This design was run with a modified .lib file in place of the original IHP SG13G2 PDK's. Gate delays, capacitances and power were changed (see the excerpt below), so these are not the results of the original IHP SG13G2. The PDK's .lef, .gds and wire RC files are unchanged.

### src/rtl/mem_pkg.sv
// Shared types for the load/store path: access sizes and the LSU sequencing states.
package mem_pkg;

  typedef enum logic [1:0] {
    BYTE = 2'd0,
    HALF = 2'd1,
    WORD = 2'd2
  } mem_size_t;

  typedef enum logic [1:0] {
    IDLE  = 2'd0,
    ISSUE = 2'd1,
    WAIT  = 2'd2,
    RESP  = 2'd3
  } lsu_state_t;

  localparam logic [3:0] MASK_SH = 4'b0011;
  localparam logic [3:0] MASK_SW = 4'b1111;

endpackage

### src/rtl/load_extend.sv
// Selects the addressed byte/half/word lane of a memory word and extends it to 32 bits.
module load_extend
  import mem_pkg::*;
(
  input  logic [31:0] word,
  input  logic [1:0]  offset,
  input  mem_size_t   size,
  input  logic        sign,
  output logic [31:0] result
);

  logic [31:0] shifted;

  assign shifted = word >> {offset, 3'b000};

  // Pick the lane width and fill the upper bits with zeros or the lane's sign bit.
  always_comb begin
    // NOTE: every output of a combinational block gets a default first so no path can infer a latch.
    result = shifted;
    case (size)
      BYTE:    result = {{24{sign & shifted[7]}},  shifted[7:0]};
      HALF:    result = {{16{sign & shifted[15]}}, shifted[15:0]};
      default: result = shifted;
    endcase
  end

endmodule

### src/rtl/load_store_unit.sv
// Single-outstanding load/store unit in front of a one-cycle-latency BRAM.
// Store: accept N, write N+1, respond N+2. Load: accept N, read N+1, capture N+2, respond N+3.
module load_store_unit
  import mem_pkg::*;
#(
  parameter int ADDR_W = 30
) (
  input  logic              clk,
  input  logic              rst,
  input  logic              req_valid,
  output logic              req_ready,
  input  logic [31:0]       addr,
  input  logic [31:0]       wdata,
  input  logic              MemRead,
  input  logic [3:0]        MemWrite,
  input  logic [1:0]        MemReadSize,
  input  logic              MemReadSigned,
  output logic              resp_valid,
  output logic [31:0]       rdata,
  output logic              misaligned,
  output logic              mem_en,
  output logic [3:0]        mem_we,
  output logic [ADDR_W-1:0] mem_addr,
  output logic [31:0]       mem_wdata,
  input  logic [31:0]       mem_rdata
);

  lsu_state_t  state, state_nxt;

  logic [31:0] addr_q;
  logic [31:0] wdata_q;
  logic        read_q;
  logic [3:0]  we_q;
  logic [1:0]  size_q;
  logic        signed_q;
  logic        mis_q;
  logic [31:0] rword_q;

  logic        req_live;
  logic        accept;
  logic        mis_now;
  logic [3:0]  we_lane;
  logic [31:0] ext_data;

  // A request with neither read nor write is not a request at all.
  assign req_live = MemRead | (|MemWrite);
  assign accept   = req_valid & req_live & (state == IDLE);

  // Rejection decided at acceptance time from the raw request.
  assign mis_now = (MemRead & (|MemWrite))
                 | (MemRead & (MemReadSize == 2'd3))
                 | (addr[0] & ((MemRead & (MemReadSize == HALF)) | (MemWrite == MASK_SH)))
                 | ((|addr[1:0]) & ((MemRead & (MemReadSize == WORD)) | (MemWrite == MASK_SW)));

  assign we_lane   = we_q << addr_q[1:0];
  assign mem_addr  = addr_q[ADDR_W+1:2];
  assign mem_wdata = wdata_q << {addr_q[1:0], 3'b000};

  load_extend u_load_extend (
    .word   (rword_q),
    .offset (addr_q[1:0]),
    .size   (mem_size_t'(size_q)),
    .sign   (signed_q),
    .result (ext_data)
  );

  // State register.
  always_ff @(posedge clk) begin
    // NOTE: sequential state uses non-blocking assignments so every flop samples pre-edge values.
    if (rst) state <= IDLE;
    else     state <= state_nxt;
  end

  // Request capture on acceptance and load-word capture one cycle after the BRAM read.
  always_ff @(posedge clk) begin
    if (rst) begin
      addr_q   <= '0;
      wdata_q  <= '0;
      read_q   <= 1'b0;
      we_q     <= '0;
      size_q   <= '0;
      signed_q <= 1'b0;
      mis_q    <= 1'b0;
      rword_q  <= '0;
    end else begin
      if (accept) begin
        addr_q   <= addr;
        wdata_q  <= wdata;
        read_q   <= MemRead;
        we_q     <= MemWrite;
        size_q   <= MemReadSize;
        signed_q <= MemReadSigned;
        mis_q    <= mis_now;
      end
      if (state == WAIT) rword_q <= mem_rdata;
    end
  end

  // Next-state and per-state memory/response outputs.
  always_comb begin
    state_nxt  = state;
    req_ready  = 1'b0;
    mem_en     = 1'b0;
    mem_we     = 4'b0000;
    resp_valid = 1'b0;
    misaligned = 1'b0;
    rdata      = '0;
    case (state)
      IDLE: begin
        req_ready = 1'b1;
        if (req_valid && req_live) state_nxt = ISSUE;
      end
      ISSUE: begin
        if (mis_q) begin
          state_nxt = RESP;
        end else if (read_q) begin
          mem_en    = 1'b1;
          state_nxt = WAIT;
        end else begin
          mem_en    = 1'b1;
          mem_we    = we_lane;
          state_nxt = RESP;
        end
      end
      WAIT: state_nxt = RESP;
      RESP: begin
        resp_valid = 1'b1;
        misaligned = mis_q;
        if (read_q && !mis_q) rdata = ext_data;
        state_nxt = IDLE;
      end
      default: state_nxt = IDLE;
    endcase
  end

endmodule

### config.mk
export PLATFORM = ihp-sg13g2
export DESIGN_NAME = load_store_unit
export DESIGN_NICKNAME = d
export VERILOG_FILES = /design/src/rtl/mem_pkg.sv /design/src/rtl/load_extend.sv /design/src/rtl/load_store_unit.sv
export SDC_FILE = /design/constraint.sdc
export NUM_CORES = 1
export LEC_CHECK = 0
export ABC_CLOCK_PERIOD_IN_PS = 5400
export BUFFER_PORTS_ARGS = -buffer_cell sg13g2_buf_2
export CORE_ASPECT_RATIO = 0.9
export CORE_UTILIZATION = 45
export CTS_CLUSTER_DIAMETER = 200
export DETAILED_ROUTE_END_ITERATION = 7
export GPL_TIMING_DRIVEN = 0
export LIB_FILES = /design/modified/sg13g2_stdcell_typ_1p20V_25C.lib
export PLACE_DENSITY_LB_ADDON = 0.12
export SETUP_SLACK_MARGIN = 0.3
export SLEW_MARGIN = 30
export SYNTH_ARGS = -nofsm -noshare
export SYNTH_HDL_FRONTEND = slang
export SYNTH_SLANG_ARGS = --single-unit
### constraint.sdc
create_clock -name clk -period 5.4 [get_ports clk]
set_input_delay 1.08 -clock clk [delete_from_list [all_inputs] [get_ports clk]]
set_output_delay 1.08 -clock clk [all_outputs]
set_load 0.005 [all_outputs]
### ihp-sg13g2_excerpts/config.mk
# From ihp-sg13g2/config.mk (excerpt)
# A value set with ?= is a default, which the design's own settings replace.
export DONT_USE_CELLS += \
sg13g2_lgcp_1 \
sg13g2_sighold \
sg13g2_slgcp_1 \
sg13g2_dfrbp_2
export IO_PLACER_V ?= Metal2
export IO_PLACER_H ?= Metal3
export MIN_ROUTING_LAYER    ?= Metal2
export MAX_ROUTING_LAYER    ?= Metal5
### ihp-sg13g2_excerpts/tech.lef
# From ihp-sg13g2/lef/sg13g2_tech.lef (excerpt)
LAYER Metal1
  TYPE ROUTING ;
  DIRECTION HORIZONTAL ;
  PITCH 0.42 ;
  WIDTH 0.16 ;
END Metal1
LAYER Metal2
  TYPE ROUTING ;
  DIRECTION VERTICAL ;
  PITCH 0.48 ;
  WIDTH 0.20 ;
END Metal2
LAYER Metal3
  TYPE ROUTING ;
  DIRECTION HORIZONTAL ;
  PITCH 0.42 ;
  WIDTH 0.20 ;
END Metal3
LAYER Metal4
  TYPE ROUTING ;
  DIRECTION VERTICAL ;
  PITCH 0.48 ;
  WIDTH 0.20 ;
END Metal4
LAYER Metal5
  TYPE ROUTING ;
  DIRECTION HORIZONTAL ;
  PITCH 0.42 ;
  WIDTH 0.20 ;
END Metal5
# From ihp-sg13g2/lef/sg13g2_stdcell.lef (excerpt)
SITE CoreSite
  CLASS CORE ;
  SIZE 0.48 BY 3.78 ;
END CoreSite
### ihp-sg13g2_excerpts/setRC.tcl
# From ihp-sg13g2/setRC.tcl (excerpt)
# kohm/um and pF/um, for estimates until the routed wires are extracted.
set_layer_rc -layer Metal2 -resistance 2.53519E-03 -capacitance 1.69121E-04
set_layer_rc -layer Metal3 -resistance 1.54329E-03 -capacitance 1.82832E-04
set_layer_rc -layer Metal4 -resistance 6.31424E-04 -capacitance 1.66454E-04
set_layer_rc -layer Metal5 -resistance 6.84051E-04 -capacitance 8.57431E-05
set_wire_rc -signal -resistance 2.07259E-03 -capacitance 1.73072E-04
set_wire_rc -clock -resistance 2.48603E-03 -capacitance 1.44812E-04
### ihp-sg13g2_excerpts/modified/cells.lib
/* modified .lib: these are not the original PDK's values */
/* An excerpt, not the whole library; the values are the modified ones that the flow read. Cells:
   for some kinds of gate, the type with the most instances after synthesis of run 1. It also covers
   part of the worst setup path after synthesis of run 1. Delay tables are given for some arcs of
   that path, cut to the rows and columns near its slews and loads. Of an arc's conditions, only
   those that set its delay on the path are kept. The other tables are samples, cut to their first
   index points. Other cells, attributes and tables are omitted. */
/* /design/modified/sg13g2_stdcell_typ_1p20V_25C.lib (modified) */
library (sg13g2_stdcell_typ_1p20V_25C) {
  delay_model : table_lookup;
  capacitive_load_unit (1,pf);
  leakage_power_unit : "1pW";
  time_unit : "1ns";
  voltage_unit : "1V";
  nom_voltage : 1.2;
  power_lut_template (POWER_7x7ds1) {
    variable_1 : input_transition_time;
    variable_2 : total_output_net_capacitance;
  }
  lu_table_template (TIMING_DELAY_7x7ds1) {
    variable_1 : input_net_transition;
    variable_2 : total_output_net_capacitance;
  }
  power_lut_template (passive_POWER_7x1ds1) {
    variable_1 : input_transition_time;
  }
  cell (sg13g2_a21oi_1) {
    area : 9.072;
    cell_leakage_power : 179.729;
    pin (Y) {
      direction : "output";
      function : "!((A1*A2)+B1)";
      timing () {
        related_pin : "A1";
        timing_sense : negative_unate;
        timing_type : combinational;
        cell_rise (TIMING_DELAY_7x7ds1) {
          index_1 ("0.0186, 0.0966");
          index_2 ("0.001, 0.0234");
          values ( \
            "0.0881912, 0.335962", \
            "0.136578, 0.396985" \
          );
        }
      }
      internal_power () {
        related_pin : "B1";
        rise_power (POWER_7x7ds1) {
          index_1 ("0.0186, 0.0966");
          index_2 ("0.001, 0.0234, 0.039");
          values ( \
            "0.00191816, 0.00230087, 0.00226557", \
            "0.00186732, 0.00208801, 0.00212909" \
          );
        }
      }
    }
    pin (A1) {
      direction : "input";
      capacitance : 0.00382768;
      rise_capacitance : 0.00379212;
      fall_capacitance : 0.00386324;
    }
    pin (A2) {
      direction : "input";
      capacitance : 0.00387285;
      rise_capacitance : 0.00393169;
      fall_capacitance : 0.00381401;
    }
    pin (B1) {
      direction : "input";
      capacitance : 0.00365543;
      rise_capacitance : 0.00374498;
      fall_capacitance : 0.00356589;
    }
  }
  cell (sg13g2_and2_1) {
    area : 9.072;
    cell_leakage_power : 240.818;
    pin (X) {
      direction : "output";
      function : "(A*B)";
      timing () {
        related_pin : "A";
        timing_sense : positive_unate;
        timing_type : combinational;
        cell_rise (TIMING_DELAY_7x7ds1) {
          index_1 ("0.0186, 0.0966, 0.174");
          index_2 ("0.001, 0.0234, 0.039");
          values ( \
            "0.119335, 0.243148, 0.321813", \
            "0.177277, 0.302841, 0.38137", \
            "0.2153, 0.342351, 0.421286" \
          );
        }
      }
    }
    pin (A) {
      direction : "input";
      capacitance : 0.00233916;
      rise_capacitance : 0.00234082;
      fall_capacitance : 0.00233748;
    }
    pin (B) {
      direction : "input";
      capacitance : 0.00233323;
      rise_capacitance : 0.00238234;
      fall_capacitance : 0.00228412;
    }
  }
  cell (sg13g2_buf_1) {
    area : 7.2576;
    cell_leakage_power : 168.785;
    pin (X) {
      direction : "output";
      function : "A";
    }
    pin (A) {
      direction : "input";
      capacitance : 0.00276134;
      rise_capacitance : 0.00279713;
      fall_capacitance : 0.00272554;
    }
  }
  cell (sg13g2_buf_2) {
    area : 9.072;
    pin (X) {
      direction : "output";
      function : "A";
      timing () {
        related_pin : "A";
        timing_sense : positive_unate;
        timing_type : combinational;
        cell_rise (TIMING_DELAY_7x7ds1) {
          index_1 ("0.0966, 0.174, 0.3294, 0.6408");
          index_2 ("0.0468, 0.078, 0.1296");
          values ( \
            "0.179548, 0.2272, 0.305572", \
            "0.207568, 0.255292, 0.333761", \
            "0.250392, 0.297339, 0.375351", \
            "0.313646, 0.360101, 0.437333" \
          );
        }
      }
    }
    pin (A) {
      direction : "input";
      capacitance : 0.0031955;
      rise_capacitance : 0.00324886;
      fall_capacitance : 0.00314213;
    }
  }
  cell (sg13g2_dfrbpq_1) {
    area : 48.9888;
    cell_leakage_power : 689.197;
    pin (Q) {
      direction : "output";
      function : "IQ";
      timing () {
        related_pin : "CLK";
        timing_sense : non_unate;
        timing_type : rising_edge;
        cell_rise (TIMING_DELAY_7x7ds1) {
          index_1 ("0.0186, 0.0966");
          index_2 ("0.0234, 0.039, 0.0648");
          values ( \
            "0.237065, 0.283413, 0.360314", \
            "0.277881, 0.324353, 0.400871" \
          );
        }
      }
    }
    pin (CLK) {
      direction : "input";
      capacitance : 0.00285277;
      rise_capacitance : 0.00305843;
      fall_capacitance : 0.00261283;
      internal_power () {
        rise_power (passive_POWER_7x1ds1) {
          index_1 ("0.0186, 0.0966, 0.174");
          values ( \
            "0.00806416, 0.00778216, 0.00780144" \
          );
        }
      }
    }
    pin (D) {
      direction : "input";
      capacitance : 0.00146221;
      rise_capacitance : 0.00145182;
      fall_capacitance : 0.00147261;
    }
    pin (RESET_B) {
      direction : "input";
      capacitance : 0.00523926;
      rise_capacitance : 0.00524949;
      fall_capacitance : 0.00523073;
    }
    ff (IQ,IQN) {
      clear : "RESET_B'";
      clocked_on : "CLK";
      next_state : "D";
    }
  }
  cell (sg13g2_inv_1) {
    area : 5.4432;
    cell_leakage_power : 111.516;
    pin (Y) {
      direction : "output";
      function : "!(A)";
      timing () {
        related_pin : "A";
        timing_sense : negative_unate;
        timing_type : combinational;
        cell_rise (TIMING_DELAY_7x7ds1) {
          index_1 ("0.0186, 0.0966");
          index_2 ("0.001, 0.0234");
          values ( \
            "0.0359882, 0.14857", \
            "0.0697084, 0.222913" \
          );
        }
      }
    }
    pin (A) {
      direction : "input";
      capacitance : 0.00312552;
      rise_capacitance : 0.00318193;
      fall_capacitance : 0.00306912;
    }
  }
  cell (sg13g2_mux2_1) {
    area : 18.144;
    cell_leakage_power : 335.021;
    pin (X) {
      direction : "output";
      function : "(!S*A0)+(S*A1)";
      timing () {
        related_pin : "S";
        timing_sense : negative_unate;
        timing_type : combinational;
        when : "(A0 * !A1)";
        cell_fall (TIMING_DELAY_7x7ds1) {
          index_1 ("0.0966, 0.174, 0.3294");
          index_2 ("0.001, 0.0234");
          values ( \
            "0.354304, 0.490274", \
            "0.398128, 0.533855", \
            "0.460991, 0.596912" \
          );
        }
      }
    }
    pin (A0) {
      direction : "input";
      capacitance : 0.00394838;
      rise_capacitance : 0.00400867;
      fall_capacitance : 0.00388807;
    }
    pin (A1) {
      direction : "input";
      capacitance : 0.00409615;
      rise_capacitance : 0.0041562;
      fall_capacitance : 0.00403609;
    }
    pin (S) {
      direction : "input";
      capacitance : 0.00717144;
      rise_capacitance : 0.00723716;
      fall_capacitance : 0.00710572;
    }
  }
  cell (sg13g2_nand2_1) {
    area : 7.2576;
    cell_leakage_power : 121.056;
    pin (Y) {
      direction : "output";
      function : "!(A*B)";
      timing () {
        related_pin : "A";
        timing_sense : negative_unate;
        timing_type : combinational;
        cell_rise (TIMING_DELAY_7x7ds1) {
          index_1 ("0.0186, 0.0966, 0.174");
          index_2 ("0.001, 0.0234");
          values ( \
            "0.0465719, 0.178064", \
            "0.0895965, 0.265502", \
            "0.111068, 0.334781" \
          );
        }
      }
    }
    pin (A) {
      direction : "input";
      capacitance : 0.00375171;
      rise_capacitance : 0.00380593;
      fall_capacitance : 0.00369749;
    }
    pin (B) {
      direction : "input";
      capacitance : 0.00387156;
      rise_capacitance : 0.00402484;
      fall_capacitance : 0.00371826;
    }
  }
  cell (sg13g2_nor2_1) {
    area : 7.2576;
    cell_leakage_power : 122.727;
    pin (Y) {
      direction : "output";
      function : "!(A+B)";
    }
    pin (A) {
      direction : "input";
      capacitance : 0.00334475;
      rise_capacitance : 0.0033134;
      fall_capacitance : 0.0033761;
    }
    pin (B) {
      direction : "input";
      capacitance : 0.00321097;
      rise_capacitance : 0.00329205;
      fall_capacitance : 0.00312987;
    }
  }
  cell (sg13g2_nor2_2) {
    area : 10.8864;
    pin (Y) {
      direction : "output";
      function : "!(A+B)";
      timing () {
        related_pin : "B";
        timing_sense : negative_unate;
        timing_type : combinational;
        cell_rise (TIMING_DELAY_7x7ds1) {
          index_1 ("0.0186, 0.0966");
          index_2 ("0.0234, 0.039");
          values ( \
            "0.155928, 0.227611", \
            "0.20919, 0.282482" \
          );
        }
      }
    }
    pin (A) {
      direction : "input";
      capacitance : 0.00638365;
      rise_capacitance : 0.00633336;
      fall_capacitance : 0.00643394;
    }
    pin (B) {
      direction : "input";
      capacitance : 0.00616475;
      rise_capacitance : 0.00632623;
      fall_capacitance : 0.00600326;
    }
  }
  cell (sg13g2_o21ai_1) {
    area : 9.072;
    cell_leakage_power : 311.534;
    pin (Y) {
      direction : "output";
      function : "!((A1+A2)*B1)";
      timing () {
        related_pin : "A2";
        timing_sense : negative_unate;
        timing_type : combinational;
        cell_fall (TIMING_DELAY_7x7ds1) {
          index_1 ("0.0966, 0.174");
          index_2 ("0.001, 0.0234");
          values ( \
            "0.0900945, 0.242987", \
            "0.108391, 0.284619" \
          );
        }
      }
      internal_power () {
        related_pin : "B1";
        rise_power (POWER_7x7ds1) {
          index_1 ("0.0186, 0.0966, 0.174");
          index_2 ("0.001, 0.0234");
          values ( \
            "0.00146722, 0.00191215", \
            "0.00133435, 0.00170767", \
            "0.00146281, 0.00158234" \
          );
        }
      }
    }
    pin (A1) {
      direction : "input";
      capacitance : 0.00468645;
      rise_capacitance : 0.00481521;
      fall_capacitance : 0.0045577;
    }
    pin (A2) {
      direction : "input";
      capacitance : 0.00464343;
      rise_capacitance : 0.00490328;
      fall_capacitance : 0.00438359;
    }
    pin (B1) {
      direction : "input";
      capacitance : 0.00446139;
      rise_capacitance : 0.00458647;
      fall_capacitance : 0.0043363;
    }
  }
  cell (sg13g2_tiehi) {
    area : 7.2576;
    cell_leakage_power : 91.7444;
    pin (L_HI) {
      direction : "output";
      function : "1";
    }
  }
  cell (sg13g2_xnor2_1) {
    area : 14.5152;
    cell_leakage_power : 241.511;
    pin (Y) {
      direction : "output";
      function : "!(A^B)";
      timing () {
        related_pin : "A";
        timing_sense : non_unate;
        timing_type : combinational;
        cell_rise (TIMING_DELAY_7x7ds1) {
          index_1 ("0.0186, 0.0966, 0.174");
          index_2 ("0.001, 0.0234");
          values ( \
            "0.0603797, 0.206921", \
            "0.090951, 0.242627", \
            "0.109942, 0.273467" \
          );
        }
      }
    }
    pin (A) {
      direction : "input";
      capacitance : 0.00663371;
      rise_capacitance : 0.00667288;
      fall_capacitance : 0.00659455;
    }
    pin (B) {
      direction : "input";
      capacitance : 0.00600421;
      rise_capacitance : 0.00602934;
      fall_capacitance : 0.00597907;
    }
  }
}
(results with the modified .lib)
The excerpt's cells in the synthesized netlist of run 1.
Cells by type: a21oi_1 (number 127, area of all instances 1152.1 sq um); nand2_1 (number 121, area of all instances 878.2 sq um); o21ai_1 (number 112, area of all instances 1016.1 sq um); dfrbpq_1 (number 107, area of all instances 5241.8 sq um); buf_1 (number 81, area of all instances 587.9 sq um); mux2_1 (number 35, area of all instances 635.0 sq um); nor2_1 (number 23, area of all instances 166.9 sq um); and2_1 (number 18, area of all instances 163.3 sq um); buf_2 (number 16, area of all instances 145.2 sq um); inv_1 (number 6, area of all instances 32.7 sq um); nor2_2 (number 3, area of all instances 32.7 sq um); xnor2_1 (number 1, area of all instances 14.5 sq um); tiehi (number 1, area of all instances 7.3 sq um); types not in the excerpt (19) (number 130, area of all instances 1375.0 sq um); all cells (number 781, area of all instances 11448.6 sq um).

Slew, load and delay along the worst setup path after synthesis of run 1. No wires, ideal clock.

Kind: flip-flop to output port. Clock arrival at the launching flip-flop: 0.0000 ns.

Arc by arc: dfrbpq_1 (arc CLK -> Q, edge in and out rise -> rise, slew at the input 0.0000 ns, fanout 3, load capacitance 0.0242 pF, arc delay 0.2297 ns); mux2_1 (arc S -> X, edge in and out rise -> fall, slew at the input 0.1137 ns, fanout 2, load capacitance 0.0079 pF, arc delay 0.4060 ns); mux2_1 (arc A0 -> X, edge in and out fall -> fall, slew at the input 0.1036 ns, fanout 1, load capacitance 0.0060 pF, arc delay 0.3046 ns); nor2_2 (arc B -> Y, edge in and out fall -> rise, slew at the input 0.0935 ns, fanout 7, load capacitance 0.0327 pF, arc delay 0.2506 ns); buf_2 (arc A -> X, edge in and out rise -> rise, slew at the input 0.2445 ns, fanout 10, load capacitance 0.0490 pF, arc delay 0.2304 ns); o21ai_1 (arc A2 -> Y, edge in and out rise -> fall, slew at the input 0.1210 ns, fanout 1, load capacitance 0.0050 pF, arc delay 0.1245 ns).

Arrival: 1.5457 ns. Required time: 4.3200 ns. Path slack: 2.7743 ns.

(results with the modified .lib)
==> impl_metrics.toml, run 1 <==
[sta]
max_slew_margin = 0.7309
setup_tns_ns = 0
fmax_mhz = 257.6
finalHoldViolCount = 0
drv_fanout = 1
rsz0062_at_grt = "no"
clock_skew_ns = 0.003495
fin_ws_ns = 1.517
setup_viol = 0
period_share = 0.7190
min_period_ns = 3.883
drv_slew = 0
tightest_slew_ns = 0.6748

[routing]
wl_per_cell_um = 26.76
final_antenna_net_count = 0
wl_metal3_um = 14270
wirelength_um = 31660
vias = 6497
route.metal4.wl_um = 1120
drt_iter0_drc = 317
drt-vias-per-instance = 5.492
dr.pass1.iters = 4
drc = 0
wirelength_metal2_um = 16230

[synth]
synth-main-ff-cell = "dfrbpq_1"
ys_types = 32
ys_ff_latch = 107
postSynthAreaPerCell_um2 = 14.66
ys_warn_count = 1
synth-seq-area-share = 0.4579
syn-cell-area_mm2 = 0.01145
syn_inst = 781

[worst_setup_path]
crit_start = "addr_q[0]"
crit_fanout = 8
r2r_slack_ns = 3.03
timing.rr.start = "state[0]"
critPathKind = "reg -> out"
start_kind = "register"
end_kind = "output pin"
cp.required_ns = 4.32
critical_path_arrival_ns = 2.80

[die]
tap_cells = 0
placementRows = 39
ios = 209
core_area_mm2 = 0.02470
start_util = 0.4636
die_w_um = 203.1
dieArea_mm2 = 0.03785
fp.dieH_um = 186.3

[power]
ir_worst_vdd_mv = 2.869
combPwrFrac = 0.187
pwr-share-seq = 0.480
internal-power_w = 0.001319
switching_share = 0.2750
powerDensity_mw_per_mm2 = 118.5
clkPwrFrac = 0.333
p_leak_nw = 1033
switching_power_w = 0.0005006

[global_routing]
grt_max_degree = 17
grt_usage = 0.1124
grt_overflow = 0
grt_pass1_vias = 6896
antenna_found_initial = 0
grt_pass1_wl_um = 47690

[placed_design]
place_congestion = 0.5840
place_ws_ns = 1.951
portBuffers = 207
place_hpwl_um = 26620

[final_layout]
num_antenna_cells = 0
layout_common_cells = "buf_2, buf_1, a21oi_1, nand2_1, o21ai_1"
final_nets = 1287
layout-drive-gt1-share = 0.2181
synthToLayoutAreaGrowth_pct = 34.15
layout_commonest_cell = "buf_2"

[clocking]
cts_root_buffer = "buf_8"
path_clk_slew_ns = 0.03
clk_path_buf_depth = 2
cts_setup_buffers = 0
clock-sinks = 107
cts_hold_buffers = 0
cts_tree = "built"
htreeDepth = 4
cts_resized = 0
cts-buffers-inserted = 17
clk_latency_ns = 0.36

[min_path]
hold_path_startpoint = "addr_q[16]"
hp-class = "reg -> reg"

[run_status]
failed_checks = "max-fanout violations"
status = "complete, but fails checks"

[job]
max_cap_violations = 0
[flip-flops by register name, summed over array words and instances (netlist names), 2 cells and up]
signal   cells
state        2
size_q       2
rword_q     32
addr_q      32
we_q         4
wdata_q     32
[critical path, cell delays in order (launching register included)]
cell and delay, ns:
dfrbpq_1 0.19, buf_2 0.11, buf_4 0.13, buf_1 0.27, inv_2 0.35, nand4_1 0.19, nand4_1 0.33, buf_4 0.20
buf_16 0.10, buf_1 0.17, o21ai_1 0.24, buf_2 0.15
[per-stage QoR]
step / area [um^2] / instances / total power (W) / hold slack [ns] / utilization
after global routing: 15360 / 1183 / 0.001901 / 0.4335 / 0.6219
after floorplan: 12220 / 887 / 0.001076 / 0.3923 / -
after CTS: 15360 / 1183 / 0.001830 / 0.4240 / 0.6219
after detailed placement: 14580 / 1161 / 0.001220 / 0.4103 / 0.5905
after global placement: 14100 / 1094 / 0.001195 / 0.4104 / 0.5708
final: 15360 / 1183 / 0.001820 / 0.4210 / 0.6219
[path summary, 6_finish.rpt]
path,to,cells past startpoint
worst max-delay path,rdata[25],11
worst min-delay path,addr_q[16],2
worst max register to register,wdata_q[13],9
worst min register to register,addr_q[16],2
[metal layers]
layer,up-vias,part of all wire,track usage
Metal1,3450,-,-
Metal2,2894,0.51,0.2735
Metal3,151,0.45,0.1828
Metal4,2,0.035,0.005112
Metal5,-,0.0011,0
[synth_stat cells (2+ instances only)]
library cell / count / area (um^2)
mux2_1: 35 / 635.0
nor2b_1: 11 / 99.79
buf_2: 16 / 145.2
a21oi_1: 127 / 1152
buf_4: 5 / 72.58
nand2b_1: 7 / 63.50
a22oi_1: 8 / 86.79
nor3_1: 11 / 99.79
and2_1: 18 / 163.3
inv_1: 6 / 32.66
nor4_2: 2 / 43.55
dfrbpq_1: 107 / 5242
inv_2: 2 / 14.52
nor2_1: 23 / 166.9
nor2_2: 3 / 32.66
buf_8: 2 / 47.17
nand3_1: 70 / 635.0
buf_1: 81 / 587.9
nand4_1: 3 / 32.66
nand2_1: 121 / 878.2
o21ai_1: 112 / 1016
[power by group through the flow]
stage          combinational [W]  clock [W]  sequential [W]
6_report                0.000340   0.000606        0.000874
5_1_grt                 0.000375   0.000647        0.000878
4_1_cts                 0.000339   0.000618        0.000874
3_5_place_dp            0.000338          0        0.000882
3_3_place_gp            0.000313          0        0.000881
2_1_floorplan           0.000207          0        0.000869
[area by class of cell]
cell class                      instances  area, um^2
Inverter                                8       47.17
Clock inverter                          5       27.22
Fill cell                            1381        9337
Tie cell                              107       776.6
Timing Repair Buffer                  274        2364
Multi-Input combinational cell        560        5255
Sequential cell                       107        5242
Clock buffer                           17       749.3
Buffer                                105       898.1
[cells by family (layout without fill, tap and decap cells)]
family                 after synthesis  count (layout)  share of synthesized area
flip-flops                         107             107                     0.4579
XOR/XNOR                             1               1                   0.001268
AND/OR/NAND/NOR                    274             274                     0.1995
multiplexers                        36              36                    0.05880
buffers and inverters              113             409                    0.08257
other                                1             107                  0.0006339
AO/OA/AOI/OAI                      249             249                     0.1993
No activity file was read; power rests on OpenSTA's default activity.
==> inputs of run 2 (changes only) <==
ABC_AREA = 1   (was unset)
ABC_CLOCK_PERIOD_IN_PS = 3700   (was 5400)
clock period = 3.7 ns   (was 5.4 ns; I/O delays follow)
(results with the modified .lib)
==> run 2 against run 1 <==
Effect of this change:
- the flow still finishes with violations (max-fanout violations)
- via count is 1.2% lower
- combinational power is 140% higher
- non-clock buffer count is 18 lower
- clock power is 48% higher
- power is 71% higher
- critical path type unchanged
- highest routed layer unchanged
==> impl_metrics.toml, run 2 <==
[sta]
min_period_ns = 3.267
drv_fanout = 1
clock_skew_ns = 0.003215
drv_slew = 0
fin_ws_ns = 0.4327
tightest_slew_ns = 0.4910
setup_tns_ns = 0
setup_viol = 0
fmax_mhz = 306.1
finalHoldViolCount = 0
rsz0062_at_grt = "yes"
max_slew_margin = 0.8042
period_share = 0.8831

[worst_setup_path]
path_cells = "buf_4 > buf_2 > buf_2 > buf_1 > buf_2 > buf_2 > buf_2 > buf_2 > a21oi_1 > a22oi_1 > buf_2"
crit_slowest_cell = "dfrbpq_1"
critPathKind = "reg -> out"
cp_top_family = "buffers and inverters"
start_kind = "register"
crit_top_cell = "buf_2"
cpPeakStageDelay_ns = 0.27
end_kind = "output pin"
critical_path_arrival_ns = 2.53
r2r_slack_ns = 1.25
crit_fanout = 8
cp.required_ns = 2.96
critPathBufInv = 9

[global_routing]
grt_max_degree = 17
grt_overflow = 0
grt_pass1_wl_um = 46920
grt_pass1_vias = 6842
grt_usage = 0.1086
antenna_found_initial = 0

[synth]
yosysMostFrequentCell = "nor2_1"
synth_commonest_cells = "nor2_1, o21ai_1, dfrbpq_1, nor2_2, a21oi_1"
ys_top_cells_by_area = "dfrbpq_1, o21ai_1, nor2_1"
synth_area_leader_cell = "dfrbpq_1"
ys_ff_latch = 107
synth-main-ff-cell = "dfrbpq_1"
synth-seq-area-share = 0.4486
ys_warn_count = 1
ys_types = 25
syn-cell-area_mm2 = 0.01169
synth_top_area_share = 0.4486
syn_inst = 846
postSynthAreaPerCell_um2 = 13.81

[routing]
dr.pass1.iters = 4
route.metal4.wl_um = 954
wl_per_cell_um = 25.17
wirelength_um = 31310
highest-signal-layer = "Metal5"
drt-vias-per-instance = 5.162
vias = 6421
drt_iter0_drc = 353
final_antenna_net_count = 0
wirelength_metal2_um = 16180
wl_metal3_um = 14180
drc = 0

[clocking]
cts_tree = "built"
clock-sinks = 107
clk_latency_ns = 0.36
cts_setup_buffers = 0
path_clk_slew_ns = 0.04
cts-buffers-inserted = 17
clk_path_buf_depth = 2
htreeDepth = 4
cts_root_buffer = "buf_8"

[placed_design]
place_hpwl_um = 25950
placed_area_mm2 = 0.01479
place_ws_ns = 0.5649
place_congestion = 0.5734
portBuffers = 208

[die]
dieArea_mm2 = 0.03849
placementRows = 40
ios = 209
tap_cells = 0
die_w_um = 204.9
core_area_mm2 = 0.02562
start_util = 0.4562
fp.dieH_um = 187.9

[final_layout]
final_nets = 1348
top_regs = "addr_q x32, rword_q x32, wdata_q x32"
nFillCells = 1495
synthToLayoutAreaGrowth_pct = 33.55
design_area_mm2 = 0.01561
num_antenna_cells = 0
layout_commonest_cell = "buf_2"
layout-drive-gt1-share = 0.2814
layout_common_cells = "buf_2, nor2_1, o21ai_1, buf_1"

[run_status]
failed_checks = "max-fanout violations"
status = "complete, but fails checks"

[job]
max_cap_violations = 0

[power]
ir_worst_vdd_mv = 3.778
p_leak_nw = 1105
power_w = 0.003105
powerDensity_mw_per_mm2 = 198.9

[min_path]
hp-class = "reg -> reg"
run 2: cell types whose count changed in the layout (fill, tap and decap cells not counted), moves of 35 or more:
cell     previous run  this run
mux2_1             35         0
a21oi_1           127        76
inv_1              11        69
nand3_1            70         5
nand2_1           121        46
nor2_1             23       152
nor2_2              3        77
run 2: cell families (layout without fill, tap and decap cells):
group / Yosys count / after routing / share of synthesized area
compound gates: 232 / 232 / 0.1824
simple gates: 344 / 344 / 0.2501
other cells: 1 / 107 / 0.0006210
buf+inv: 162 / 454 / 0.1183
flops: 107 / 107 / 0.4486
run 2: power by group:
part / internal (W) / switching (W)
Clock: 0.000521 / 0.000373
Combinational: 0.000293 / 0.000523
Sequential: 0.00131 / 0.0000880
run 2: worst register-to-register path: stages, from the launching register on:
cell	delay (ns)
dfrbpq_1	0.22
nor2_2	0.15
inv_1	0.13
nor3_2	0.46
buf_8	0.21
buf_1	0.37
buf_8	0.20
buf_1	0.27
o21ai_1	0.19
nor2_1	0.11
run 2: worst paths after layout:
kind,from,end,cells after the start
worst max-delay path,addr_q[0],mem_wdata[31],11
worst min-delay path,addr_q[23],addr_q[23],2
worst max register to register,state[0],mis_q,9
worst min register to register,addr_q[23],addr_q[23],2
run 2: per-stage QoR:
step	hold slack [ns]	std cells	utilization
after floorplan	0.4059	952	-
after global placement	0.4282	1160	0.5598
after CTS	0.4266	1244	0.6082
after global routing	0.4547	1244	0.6092
after detailed placement	0.4124	1222	0.5774
final	0.4297	1244	0.6092
run 2: per-layer routing:
layer   global-route usage  vias up
Metal5                   0        -
Metal4                   0        2
Metal3              0.1790      111
Metal2              0.2633     2835
Metal1                   -     3473
run 2: timing repair:
item	in CTS	in global routing
resized for setup	4	8
endpoints found under the setup margin	20	28
hold buffers	0	0
pin swaps	1	3
run 2: area by class of cell:
cell class	count	area, um^2	area share
clock buffers	17	749.3	0.04801
plain buffers	91	950.7	0.06092
repair buffers	270	2353	0.1508
inverters	71	431.8	0.02767
multi-input cells	576	5077	0.3253
clock inverters	5	27.22	0.001744
tie cells	107	776.6	0.04976
flip-flops and latches	107	5242	0.3359
